This design was run with modified .lib files in place of the original ASAP7 PDK's. Gate delays, capacitances and power were changed (see the excerpt below), so these are not the results of the original ASAP7. The PDK's .lef, .gds and wire RC files are unchanged.

==> config.mk <==
export PLATFORM = asap7
export DESIGN_NAME = mem_port_arbiter
export DESIGN_NICKNAME = d
export VERILOG_FILES = /design/src/rtl/mem_port_arbiter_pkg.sv /design/src/rtl/mem_arb_watchdog.sv /design/src/rtl/mem_port_arbiter.sv
export SDC_FILE = /design/constraint.sdc
export NUM_CORES = 1
export LEC_CHECK = 0
export ABC_AREA = 1
export BUFFER_PORTS_ARGS = -buffer_cell BUFx2_ASAP7_75t_R
export CORE_MARGIN = 1.2
export CORE_UTILIZATION = 30
export CORNER = TC
export CTS_CLUSTER_SIZE = 8
export DETAILED_ROUTE_END_ITERATION = 8
export GPL_TIMING_DRIVEN = 1
export SYNTH_ARGS = -nofsm -noshare
export SYNTH_HDL_FRONTEND = slang
export SYNTH_SLANG_ARGS = --single-unit
export TC_NLDM_LIB_FILES = /design/modified/asap7sc7p5t_AO_RVT_TT_nldm_211120.lib /design/modified/asap7sc7p5t_INVBUF_RVT_TT_nldm_220122.lib /design/modified/asap7sc7p5t_OA_RVT_TT_nldm_211120.lib /design/modified/asap7sc7p5t_SIMPLE_RVT_TT_nldm_211120.lib /design/modified/asap7sc7p5t_SEQ_RVT_TT_nldm_220123.lib
export TNS_END_PERCENT = 10
==> constraint.sdc <==
# times in ps, capacitances in fF
create_clock -name clk -period 321 [get_ports clk]
set_clock_uncertainty 15 [all_clocks]
set_input_delay 80.25 -clock clk [delete_from_list [all_inputs] [get_ports clk]]
set_output_delay 80.25 -clock clk [all_outputs]
set_load 2 [all_outputs]
==> src/rtl/mem_port_arbiter_pkg.sv <==
// Shared types and bus-field widths for the IF/D memory port arbiter.
// Optional watchdog is enabled by defining MEM_ARB_TIMEOUT_EN.
package mem_port_arbiter_pkg;

    typedef enum logic [1:0] {
        IDLE = 2'd0,
        BUSY = 2'd1,
        RESP = 2'd2
    } state_t;

    localparam logic REQ_IF = 1'b0;
    localparam logic REQ_D  = 1'b1;

    localparam int ADDR_W_DEF  = 32;
    localparam int DATA_W_DEF  = 32;
    localparam int TIMEOUT_DEF = 255;

    function automatic int be_width(input int dw);
        return dw / 8;
    endfunction

endpackage

==> src/rtl/mem_arb_watchdog.sv <==
// BUSY-cycle counter for the arbiter; built only with MEM_ARB_TIMEOUT_EN.
// expired is high in the BUSY cycle where the count reaches TIMEOUT_CYCLES-1.
module mem_arb_watchdog #(
    parameter int TIMEOUT_CYCLES = 255
) (
    input  logic clk,
    input  logic reset_in_n,
    input  logic run,
    output logic expired
);

    localparam int CW = (TIMEOUT_CYCLES > 2) ? $clog2(TIMEOUT_CYCLES) : 1;
    localparam logic [CW-1:0] LIMIT = CW'(TIMEOUT_CYCLES - 1);

    logic [CW-1:0] cnt;

    always_ff @(posedge clk) begin
        if (!reset_in_n) begin
            cnt <= '0;
        end else if (!run) begin
            cnt <= '0;
        end else if (cnt != LIMIT) begin
            cnt <= cnt + 1'b1;
        end
    end

    assign expired = run && (cnt == LIMIT);

endmodule

==> src/rtl/mem_port_arbiter.sv <==
// Shares one memory bus between instruction fetch and load/store.
// Define MEM_ARB_TIMEOUT_EN to add a BUSY watchdog and sticky mem_err.
module mem_port_arbiter
    import mem_port_arbiter_pkg::*;
#(
    parameter int ADDR_W         = ADDR_W_DEF,
    parameter int DATA_W         = DATA_W_DEF,
    parameter int TIMEOUT_CYCLES = TIMEOUT_DEF
) (
    input  logic                          clk,
    input  logic                          reset_in_n,
    input  logic                          if_req,
    input  logic [ADDR_W-1:0]             if_addr,
    output logic [DATA_W-1:0]             if_rdata,
    output logic                          if_valid,
    input  logic                          d_req,
    input  logic                          d_we,
    input  logic [ADDR_W-1:0]             d_addr,
    input  logic [DATA_W-1:0]             d_wdata,
    input  logic [be_width(DATA_W)-1:0]   d_be,
    output logic [DATA_W-1:0]             d_rdata,
    output logic                          d_valid,
    output logic                          mem_req,
    output logic                          mem_we,
    output logic [ADDR_W-1:0]             mem_addr,
    output logic [DATA_W-1:0]             mem_wdata,
    output logic [be_width(DATA_W)-1:0]   mem_be,
    input  logic                          mem_ack,
    input  logic [DATA_W-1:0]             mem_rdata,
    output logic                          mem_wait,
    output logic                          mem_err
);

    if (TIMEOUT_CYCLES < 2) begin : g_bad_timeout
        $error("TIMEOUT_CYCLES must be >= 2");
    end

    state_t state, state_next;
    logic   grant, grant_sel, last_grant;
    logic   grant_fire, done, timeout;
    logic [DATA_W-1:0] rd_val;

    always_ff @(posedge clk) begin
        if (!reset_in_n) state <= IDLE;
        else             state <= state_next;
    end

    always_comb begin
        state_next = state;
        grant_fire = 1'b0;
        grant_sel  = REQ_IF;
        done       = 1'b0;
        unique case (state)
            IDLE: begin
                if (if_req || d_req) begin
                    grant_fire = 1'b1;
                    state_next = BUSY;
                    if (if_req && d_req) grant_sel = ~last_grant;
                    else                 grant_sel = d_req ? REQ_D : REQ_IF;
                end
            end
            BUSY: begin
                if (mem_ack || timeout) begin
                    done       = 1'b1;
                    state_next = RESP;
                end
            end
            RESP:    state_next = IDLE;
            default: state_next = IDLE;
        endcase
    end

    // A watchdog expiry without ack returns zero data
    assign rd_val = mem_ack ? mem_rdata : '0;

    always_ff @(posedge clk) begin
        if (!reset_in_n) begin
            grant      <= REQ_IF;
            last_grant <= REQ_D;
            mem_req    <= 1'b0;
            mem_we     <= 1'b0;
            mem_addr   <= '0;
            mem_wdata  <= '0;
            mem_be     <= '0;
            if_rdata   <= '0;
            d_rdata    <= '0;
            if_valid   <= 1'b0;
            d_valid    <= 1'b0;
        end else begin
            if_valid <= 1'b0;
            d_valid  <= 1'b0;
            if (grant_fire) begin
                grant   <= grant_sel;
                mem_req <= 1'b1;
                if (grant_sel == REQ_D) begin
                    mem_we    <= d_we;
                    mem_addr  <= d_addr;
                    mem_wdata <= d_wdata;
                    mem_be    <= d_be;
                end else begin
                    mem_we    <= 1'b0;
                    mem_addr  <= if_addr;
                    mem_wdata <= '0;
                    mem_be    <= '1;
                end
            end
            if (done) begin
                mem_req <= 1'b0;
                mem_we  <= 1'b0;
                if (grant == REQ_D) begin
                    d_rdata <= rd_val;
                    d_valid <= 1'b1;
                end else begin
                    if_rdata <= rd_val;
                    if_valid <= 1'b1;
                end
            end
            if (state == RESP) last_grant <= grant;
        end
    end

    assign mem_wait = (d_req & ~d_valid) | (if_req & ~if_valid);

`ifdef MEM_ARB_TIMEOUT_EN
    mem_arb_watchdog #(
        .TIMEOUT_CYCLES(TIMEOUT_CYCLES)
    ) u_watchdog (
        .clk       (clk),
        .reset_in_n(reset_in_n),
        .run       (state == BUSY),
        .expired   (timeout)
    );

    always_ff @(posedge clk) begin
        if (!reset_in_n)                   mem_err <= 1'b0;
        else if (state == BUSY && timeout && !mem_ack) mem_err <= 1'b1;
    end
`else
    assign timeout = 1'b0;
    assign mem_err = 1'b0;
`endif

endmodule

==> asap7_excerpts/config.mk <==
# Excerpt of asap7/config.mk
# The design's config.mk overrides what is set with ?=.
export DONT_USE_CELLS          = *x1p*_ASAP7* *xp*_ASAP7*
export DONT_USE_CELLS          += SDF* ICG*
export IO_PLACER_H             ?= M4
export IO_PLACER_V             ?= M5
export MIN_ROUTING_LAYER       ?= M2
export MIN_CLK_ROUTING_LAYER   ?= M4
export MAX_ROUTING_LAYER       ?= M7
==> asap7_excerpts/tech.lef <==
# Excerpt of asap7/lef/asap7_tech_1x_201209.lef
LAYER M1
  TYPE ROUTING ;
  DIRECTION VERTICAL ;
  PITCH 0.036 ;
  WIDTH 0.018 ;
END M1
LAYER M2
  TYPE ROUTING ;
  DIRECTION HORIZONTAL ;
  WIDTH 0.018 ;
  PITCH 0.045 0.036 ;
END M2
LAYER M3
  TYPE ROUTING ;
  DIRECTION VERTICAL ;
  PITCH 0.036 ;
  WIDTH 0.018 ;
END M3
LAYER M4
  TYPE ROUTING ;
  DIRECTION HORIZONTAL ;
  PITCH 0.048 ;
  WIDTH 0.024 ;
END M4
LAYER M5
  TYPE ROUTING ;
  DIRECTION VERTICAL ;
  PITCH 0.048 ;
  WIDTH 0.024 ;
END M5
LAYER M6
  TYPE ROUTING ;
  DIRECTION HORIZONTAL ;
  PITCH 0.064 ;
  WIDTH 0.032 ;
END M6
LAYER M7
  TYPE ROUTING ;
  DIRECTION VERTICAL ;
  PITCH 0.064 ;
  WIDTH 0.032 ;
  TYPE ROUTING ;
  DIRECTION VERTICAL ;
END M7
# Excerpt of asap7/lef/asap7sc7p5t_28_R_1x_220121a.lef
SITE asap7sc7p5t
  CLASS CORE ;
  SIZE 0.054 BY 0.270 ;
END asap7sc7p5t
==> asap7_excerpts/setRC.tcl <==
# Excerpt of asap7/setRC.tcl
# kohm/um and fF/um, for estimates until the routed wires are extracted.
set_layer_rc -layer M2 -resistance 4.62311E-02 -capacitance 1.84542E-01
set_layer_rc -layer M3 -resistance 3.63251E-02 -capacitance 1.53955E-01
set_layer_rc -layer M4 -resistance 2.03083E-02 -capacitance 1.89434E-01
set_layer_rc -layer M5 -resistance 1.93005E-02 -capacitance 1.71593E-01
set_layer_rc -layer M6 -resistance 1.18619E-02 -capacitance 1.76146E-01
set_layer_rc -layer M7 -resistance 1.25311E-02 -capacitance 1.47030E-01
set_wire_rc -signal -resistance 3.23151E-02 -capacitance 1.73323E-01
set_wire_rc -clock -resistance 5.13971E-02 -capacitance 1.44549E-01
==> asap7_excerpts/modified/cells.lib <==
/* modified .lib (not the original values) */
/* An excerpt, not the whole library; the values are the modified ones that the flow read. Cells:
   for some kinds of gate, the type with the most total area after synthesis. It also covers part of
   the worst setup path after layout. Some of that path's arcs have their delay table, with only the
   index points near the path's slews and loads. Of an arc's conditions, only those that set its
   delay on the path are kept. Further tables are examples, with their first few index points only.
   All files have the units and conditions of the first. Other cells, attributes and tables are
   omitted. */
/* /design/modified/asap7sc7p5t_AO_RVT_TT_nldm_211120.lib (modified) */
library (asap7sc7p5t_AO_RVT_TT_nldm_211120) {
  delay_model : table_lookup;
  capacitive_load_unit (1,ff);
  leakage_power_unit : "1pW";
  time_unit : "1ps";
  voltage_unit : "1V";
  nom_voltage : 0.7;
  lu_table_template (delay_template_7x7_x1) {
    variable_1 : input_net_transition;
    variable_2 : total_output_net_capacitance;
  }
  power_lut_template (power_template_7x7_x1) {
    variable_1 : input_transition_time;
    variable_2 : total_output_net_capacitance;
  }
  cell (AO22x1_ASAP7_75t_R) {
    area : 0.13122;
    pin (Y) {
      direction : output;
      function : "(A1 * A2) + (B1 * B2)";
      max_capacitance : 46.08;
      timing () {
        related_pin : "B1";
        timing_sense : positive_unate;
        timing_type : combinational;
        when : "(!A1 * A2 * B2)";
        cell_fall (delay_template_7x7_x1) {
          index_1 ("10, 20, 40");
          index_2 ("0.72, 1.44");
          values ( \
            "22.7351, 25.6138", \
            "25.6231, 28.5042", \
            "30.9884, 33.8757" \
          );
        }
      }
    }
    pin (A1) {
      direction : input;
      capacitance : 0.28743;
    }
    pin (A2) {
      direction : input;
      capacitance : 0.314604;
    }
    pin (B1) {
      direction : input;
      capacitance : 0.305638;
    }
    pin (B2) {
      direction : input;
      capacitance : 0.32605;
    }
  }
  cell (AOI21x1_ASAP7_75t_R) {
    area : 0.11664;
    leakage_power () {
      value : 206.943;
    }
    pin (Y) {
      direction : output;
      function : "(!A1 * !B) + (!A2 * !B)";
      max_capacitance : 23.04;
      internal_power () {
        related_pin : "B";
        when : "(!A1 * !A2)";
        rise_power (power_template_7x7_x1) {
          index_1 ("5, 10");
          index_2 ("0.36, 0.72, 1.44");
          values ( \
            "0.301852, 0.306549, 0.31228", \
            "0.295015, 0.300857, 0.306142" \
          );
        }
      }
    }
    pin (A1) {
      direction : input;
      capacitance : 0.85664;
    }
    pin (A2) {
      direction : input;
      capacitance : 0.741733;
    }
    pin (B) {
      direction : input;
      capacitance : 0.873465;
    }
  }
}
/* /design/modified/asap7sc7p5t_INVBUF_RVT_TT_nldm_220122.lib (modified) */
library (asap7sc7p5t_INVBUF_RVT_TT_nldm_211120) {
  lu_table_template (delay_template_7x7_x1) {
    variable_1 : input_net_transition;
    variable_2 : total_output_net_capacitance;
  }
  cell (BUFx2_ASAP7_75t_R) {
    area : 0.0729;
    leakage_power () {
      value : 249.66;
    }
    pin (Y) {
      direction : output;
      function : "A";
      max_capacitance : 92.16;
      timing () {
        related_pin : "A";
        timing_sense : positive_unate;
        timing_type : combinational;
        cell_fall (delay_template_7x7_x1) {
          index_1 ("10, 20");
          index_2 ("2.88, 5.76, 11.52");
          values ( \
            "20.4377, 25.0695, 33.5868", \
            "23.6008, 28.1736, 36.7807" \
          );
        }
      }
    }
    pin (A) {
      direction : input;
      capacitance : 0.464823;
    }
  }
  cell (INVx1_ASAP7_75t_R) {
    area : 0.04374;
    leakage_power () {
      value : 59.3442;
    }
    pin (Y) {
      direction : output;
      function : "!A";
      max_capacitance : 46.08;
      timing () {
        related_pin : "A";
        timing_sense : negative_unate;
        timing_type : combinational;
        cell_rise (delay_template_7x7_x1) {
          index_1 ("5, 10, 20");
          index_2 ("0.72, 1.44");
          values ( \
            "7.80508, 11.1206", \
            "9.83028, 13.126", \
            "13.1003, 17.2535" \
          );
        }
      }
    }
    pin (A) {
      direction : input;
      capacitance : 0.626127;
    }
  }
}
/* /design/modified/asap7sc7p5t_OA_RVT_TT_nldm_211120.lib (modified) */
library (asap7sc7p5t_OA_RVT_TT_nldm_211120) {
  lu_table_template (delay_template_7x7_x1) {
    variable_1 : input_net_transition;
    variable_2 : total_output_net_capacitance;
  }
  cell (OAI21x1_ASAP7_75t_R) {
    area : 0.11664;
    leakage_power () {
      value : 239.545;
    }
    pin (Y) {
      direction : output;
      function : "(!A1 * !A2) + (!B)";
      max_capacitance : 46.08;
      timing () {
        related_pin : "A1";
        timing_sense : negative_unate;
        timing_type : combinational;
        cell_rise (delay_template_7x7_x1) {
          index_1 ("5, 10, 20");
          index_2 ("0.72, 1.44, 2.88");
          values ( \
            "13.741, 17.5313, 25.0535", \
            "15.7586, 19.5869, 27.1566", \
            "19.9436, 23.9706, 31.5666" \
          );
        }
      }
    }
    pin (A1) {
      direction : input;
      capacitance : 0.823176;
    }
    pin (A2) {
      direction : input;
      capacitance : 0.704848;
    }
    pin (B) {
      direction : input;
      capacitance : 0.925511;
    }
  }
}
/* /design/modified/asap7sc7p5t_SIMPLE_RVT_TT_nldm_211120.lib (modified) */
library (asap7sc7p5t_SIMPLE_RVT_TT_nldm_211120) {
  lu_table_template (delay_template_7x7_x1) {
    variable_1 : input_net_transition;
    variable_2 : total_output_net_capacitance;
  }
  power_lut_template (power_template_7x7_x1) {
    variable_1 : input_transition_time;
    variable_2 : total_output_net_capacitance;
  }
  cell (NAND3x1_ASAP7_75t_R) {
    area : 0.16038;
    leakage_power () {
      value : 208.235;
    }
    pin (Y) {
      direction : output;
      function : "(!A) + (!B) + (!C)";
      max_capacitance : 46.08;
      timing () {
        related_pin : "A";
        timing_sense : negative_unate;
        timing_type : combinational;
        cell_rise (delay_template_7x7_x1) {
          index_1 ("5, 10");
          index_2 ("0.72, 1.44");
          values ( \
            "8.06732, 10.717", \
            "9.42739, 12.0922" \
          );
        }
      }
      internal_power () {
        related_pin : "C";
        rise_power (power_template_7x7_x1) {
          index_1 ("5, 10, 20");
          index_2 ("0.72, 1.44, 2.88");
          values ( \
            "0.532367, 0.532314, 0.531823", \
            "0.522297, 0.524808, 0.525823", \
            "0.516664, 0.51417, 0.517487" \
          );
        }
      }
    }
    pin (A) {
      direction : input;
      capacitance : 1.00899;
    }
    pin (B) {
      direction : input;
      capacitance : 0.983057;
    }
    pin (C) {
      direction : input;
      capacitance : 0.94224;
    }
  }
  cell (NOR2x1_ASAP7_75t_R) {
    area : 0.08748;
    leakage_power () {
      value : 78.7803;
    }
    pin (Y) {
      direction : output;
      function : "(!A * !B)";
      max_capacitance : 46.08;
      timing () {
        related_pin : "A";
        timing_sense : negative_unate;
        timing_type : combinational;
        cell_rise (delay_template_7x7_x1) {
          index_1 ("5, 10, 20");
          index_2 ("0.72, 1.44");
          values ( \
            "7.50189, 9.76969", \
            "8.71725, 11.003", \
            "10.6469, 13.1903" \
          );
        }
      }
    }
    pin (A) {
      direction : input;
      capacitance : 0.931265;
    }
    pin (B) {
      direction : input;
      capacitance : 0.945977;
    }
  }
  cell (OR3x1_ASAP7_75t_R) {
    area : 0.08748;
    leakage_power () {
      value : 146.204;
    }
    pin (Y) {
      direction : output;
      function : "(A) + (B) + (C)";
      max_capacitance : 46.08;
      timing () {
        related_pin : "A";
        timing_sense : positive_unate;
        timing_type : combinational;
        cell_rise (delay_template_7x7_x1) {
          index_1 ("5, 10, 20");
          index_2 ("0.72, 1.44, 2.88");
          values ( \
            "11.0429, 13.5829, 18.41", \
            "12.4337, 14.969, 19.8036", \
            "14.82, 17.3614, 22.2013" \
          );
        }
      }
    }
    pin (A) {
      direction : input;
      capacitance : 0.591509;
    }
    pin (B) {
      direction : input;
      capacitance : 0.553062;
    }
    pin (C) {
      direction : input;
      capacitance : 0.553348;
    }
  }
  cell (TIELOx1_ASAP7_75t_R) {
    area : 0.04374;
    leakage_power () {
      value : 2.18538;
    }
    pin (L) {
      direction : output;
      function : "0";
    }
  }
}
/* /design/modified/asap7sc7p5t_SEQ_RVT_TT_nldm_220123.lib (modified) */
library (asap7sc7p5t_SEQ_RVT_TT_nldm_220123) {
  lu_table_template (delay_template_7x7) {
    variable_1 : input_net_transition;
    variable_2 : total_output_net_capacitance;
  }
  power_lut_template (passive_power_template_7x1) {
    variable_1 : input_transition_time;
  }
  cell (DFFHQNx1_ASAP7_75t_R) {
    area : 0.2916;
    leakage_power () {
      value : 273.387;
    }
    pin (QN) {
      direction : output;
      function : "IQN";
      max_capacitance : 46.08;
      timing () {
        related_pin : "CLK";
        timing_sense : non_unate;
        timing_type : rising_edge;
        cell_fall (delay_template_7x7) {
          index_1 ("10, 20, 40");
          index_2 ("0.72, 1.44");
          values ( \
            "55.1483, 61.2688", \
            "58.9758, 65.0981", \
            "65.5718, 71.6846" \
          );
        }
      }
    }
    pin (CLK) {
      direction : input;
      capacitance : 0.403526;
      internal_power () {
        when : "(!D * !QN)";
        fall_power (passive_power_template_7x1) {
          index_1 ("5, 10");
          values ( \
            "0.803372, 0.798567" \
          );
        }
      }
    }
    pin (D) {
      direction : input;
      capacitance : 0.474999;
    }
    ff (IQN,IQNN) {
      clocked_on : "CLK";
      next_state : "!D";
    }
  }
}
(results with the modified .lib)
Use of the excerpt's cells after synthesis
{"cell": "DFFHQNx1", "n": 140, "area_um2": 40.824}
{"cell": "NAND3x1", "n": 130, "area_um2": 20.849}
{"cell": "AOI21x1", "n": 168, "area_um2": 19.596}
{"cell": "INVx1", "n": 179, "area_um2": 7.829}
{"cell": "OAI21x1", "n": 36, "area_um2": 4.199}
{"cell": "BUFx2", "n": 49, "area_um2": 3.572}
{"cell": "NOR2x1", "n": 5, "area_um2": 0.437}
{"cell": "OR3x1", "n": 2, "area_um2": 0.175}
{"cell": "AO22x1", "n": 1, "area_um2": 0.131}
{"cell": "TIELOx1", "n": 1, "area_um2": 0.044}
{"cell": "types not in the excerpt (9)", "n": 161, "area_um2": 14.974}
{"cell": "total", "n": 872, "area_um2": 112.630}

Worst setup path after layout, arc by arc
Loads are pin plus wire capacitance. Wire resistance can move a delay away from a plain table lookup.
{"block": "layout_launch", "path_kind": "reg2out", "launch_clock_arrival_ps": 69.9}
{"cell": "DFFHQNx1", "arc": "CLK to QN", "edges": "rise to fall", "input_wire_delay_ps": 0.0, "input_transition_ps": 12.8, "load_cap_fF": 1.39, "arc_delay_ps": 61.9}
{"cell": "AO22x1", "arc": "B1 to Y", "edges": "fall to fall", "input_wire_delay_ps": 0.0, "input_transition_ps": 28.6, "load_cap_fF": 0.94, "arc_delay_ps": 28.8}
{"cell": "BUFx2", "arc": "A to Y", "edges": "fall to fall", "input_wire_delay_ps": 0.1, "input_transition_ps": 11.2, "load_cap_fF": 3.04, "arc_delay_ps": 20.8}
{"block": "layout_capture", "t_arrival_ps": 182.3, "t_required_ps": 225.8, "setup_slack_ps": 43.5}

(results with the modified .lib)
==> results.cfg <==
[clocking]
cts_tree = done
hold_buffers = 0
cts_repair_resize_count = 0
clockBufferDepth = 2
htreeDepth = 4
cts_setup_buffers = 0
clkLatencyLatePin_ps = 70
cts.sink_count = 140
root_buffer = BUFx4
cts.clk_slew.worst_paths_ps = 13
numCtsBuffers = 17

[placement]
place_ws_ps = 58.1
portBuffers = 274
dp_hpwl_um = 2090
routabilityCongestion = 0.545
place_inst = 1245
dpl_cell_area_um2 = 134

[critical_path]
reg2reg_to = d_rdata[25]
max_stage_delay_ps = 62
critical_path_required_ps = 226
cp.buffers_inverters = 1
cp_max_fo = 2
rr_worst_depth = 6
rrSetupSlack_ps = 59
crit_arrival_ps = 182
r2r-start = state[1]
endpoint_kind = output pin
path_cells = AO22x1, BUFx2
path_delay_family = flip-flops
cp_slowest_cell = DFFHQNx1
path_class = register to output pin
start_kind = register

[final_layout]
layout.cells.non_filler = 1276
area_growth_pct = 23.7
antenna_cells = 0
final_cell_mix = BUFx2 (276), INVx1 (178), AOI21x1 (168)
final_cell_area_um2 = 139
layout_commonest_cell = BUFx2
drive_gt1_share_pct = 30.0
nNetsFinal = 1260

[route]
wl_per_cell_um = 2.21
m4WireLength_um = 277
drt-initial-drc-count = 133
routed_via_density = 6.34
vias = 8092
wl_m2_um = 1180
firstDrtPassIters = 4
antenna_left = 0
drt_wl_total_um = 2820
drc = 0
wl_m3_um = 1220

[timing]
hold_viol = 0
setup_viol = 0
finalCriticalPeriod_ps = 278
maxSlewViolCount = 0
worstMarginPinSlew_ps = 155
setup-tns-final_ps = 0
setup_slack_ps = 43.5
timing.final.crit_share_pct = 86.5
rsz0062_at_grt = false
fmax_ghz = 3.60
relSlewSlack_pct = 51.6
whs_ps = 8.20

[run]
drv_cap = 0

[yosys]
synth_nets = 1010
syn_inst = 872
yosys_warnings = 1
syn_area_per_cell_um2 = 0.129
syn_area_um2 = 113
synth-seq-area-share_pct = 36.2
ys_types = 19
synth.ff_latch_count = 140

[worst_hold_path]
hp-class = input port to register
hold_depth = 3
min_to = mem_be[2]
worstHoldStart = d_be[2]

[die]
core_area_um2 = 371
die_width_um = 21.8
initial_core_util_pct = 30.4
die_h_um = 21.8
pin_count = 276
die-area_um2 = 474
num_rows = 71

[status]
status = complete, no violations

[global_route]
gr-total-overflow = 0
track_usage_pct = 7.28
grt_pass1_wl_um = 4350
grt_pass1_vias = 7770
grt_max_degree = 48

[power]
cellPowerDensity_mw_per_mm2 = 12700
peakVddDrop_mv = 4.73
p_leak_nw = 185
-- flip-flops by register name (all words and copies together), names as in the netlist --
register,count
d_rdata,32
if_rdata,32
mem_addr,32
mem_wdata,32
mem_be,4
state,2
d_valid,1
grant,1
if_valid,1
last_grant,1
mem_req,1
mem_we,1
-- layout make-up --
class                           count  area [um^2]
Multi-Input combinational cell    481         58.0
Inverter                          182         8.06
Fill cell                        1840          231
Clock inverter                      7        0.496
Clock buffer                       24         4.97
Sequential cell                   140         40.8
Timing Repair Buffer              299         22.8
Tap cell                          142         4.14
Tie cell                            1       0.0437
-- Yosys cell counts (all sizes together) --
master / n / area (um^2)
AO21: 1 / 0.0875
AO22: 1 / 0.131
AOI21: 168 / 19.6
BUF: 68 / 5.76
DFFHQN: 140 / 40.8
INV: 182 / 8.02
NAND2: 136 / 12.1
NAND3: 130 / 20.8
NOR2: 6 / 0.583
NOR3: 1 / 0.292
OAI21: 36 / 4.20
OR3: 2 / 0.175
TIELO: 1 / 0.0437
-- worst max path at each step --
stage,from,endpoint,slack [ps],cells after the start
final,if_valid,mem_wait,43,2
after global routing,if_valid,mem_wait,30,2
after CTS,if_valid,mem_wait,36,2
after detailed placement,reset_in_n,mem_addr[30],58,4
after global placement,reset_in_n,mem_addr[28],60,4
after floorplan,state[0],mem_addr[22],86,7
-- cell families (layout without fill, tap and decap cells) --
logic type	after synthesis	in the layout	share of synthesized area [%]
AND/OR/NAND/NOR	275	275	30.2
buffers and inverters	250	512	12.2
AO/OA/AOI/OAI	206	206	21.3
flip-flops	140	140	36.2
other	1	1	0.0388
-- power by group --
group / switching (W) / internal, W / leakage, nW
logic: 0.000160 / 0.000132 / 134
registers: 0.00000815 / 0.000782 / 37.0
clock network: 0.000196 / 0.000492 / 14.2
total: 0.000365 / 0.00141 / 185
-- metal layers --
metal	up-vias	part of all wire (%)	global-route usage, %
M7	-	0	0
M3	453	43	12.8
M6	0	0	0
M5	0	5.2	2.87
M2	4273	42	16.8
M1	3213	-	-
M4	153	9.8	3.46
-- per-stage QoR --
| step | power (W) | util [%] |
|---|---|---|
| floorplan | 0.00101 | - |
| global placement | 0.00111 | 36.1 |
| detailed placement | 0.00111 | 36.1 |
| CTS | 0.00179 | 37.6 |
| global route | 0.00182 | 37.6 |
| finish | 0.00177 | 37.6 |
-- worst reg2reg max path, stage by stage, from the launching register on --
cell and delay, ps:
DFFHQNx1 71, INVx1 36, NOR3x2 25, NAND2x2 33
BUFx6f 31, NAND2x1 23, AOI21x1 11
(Power assumes the default switching activity.)
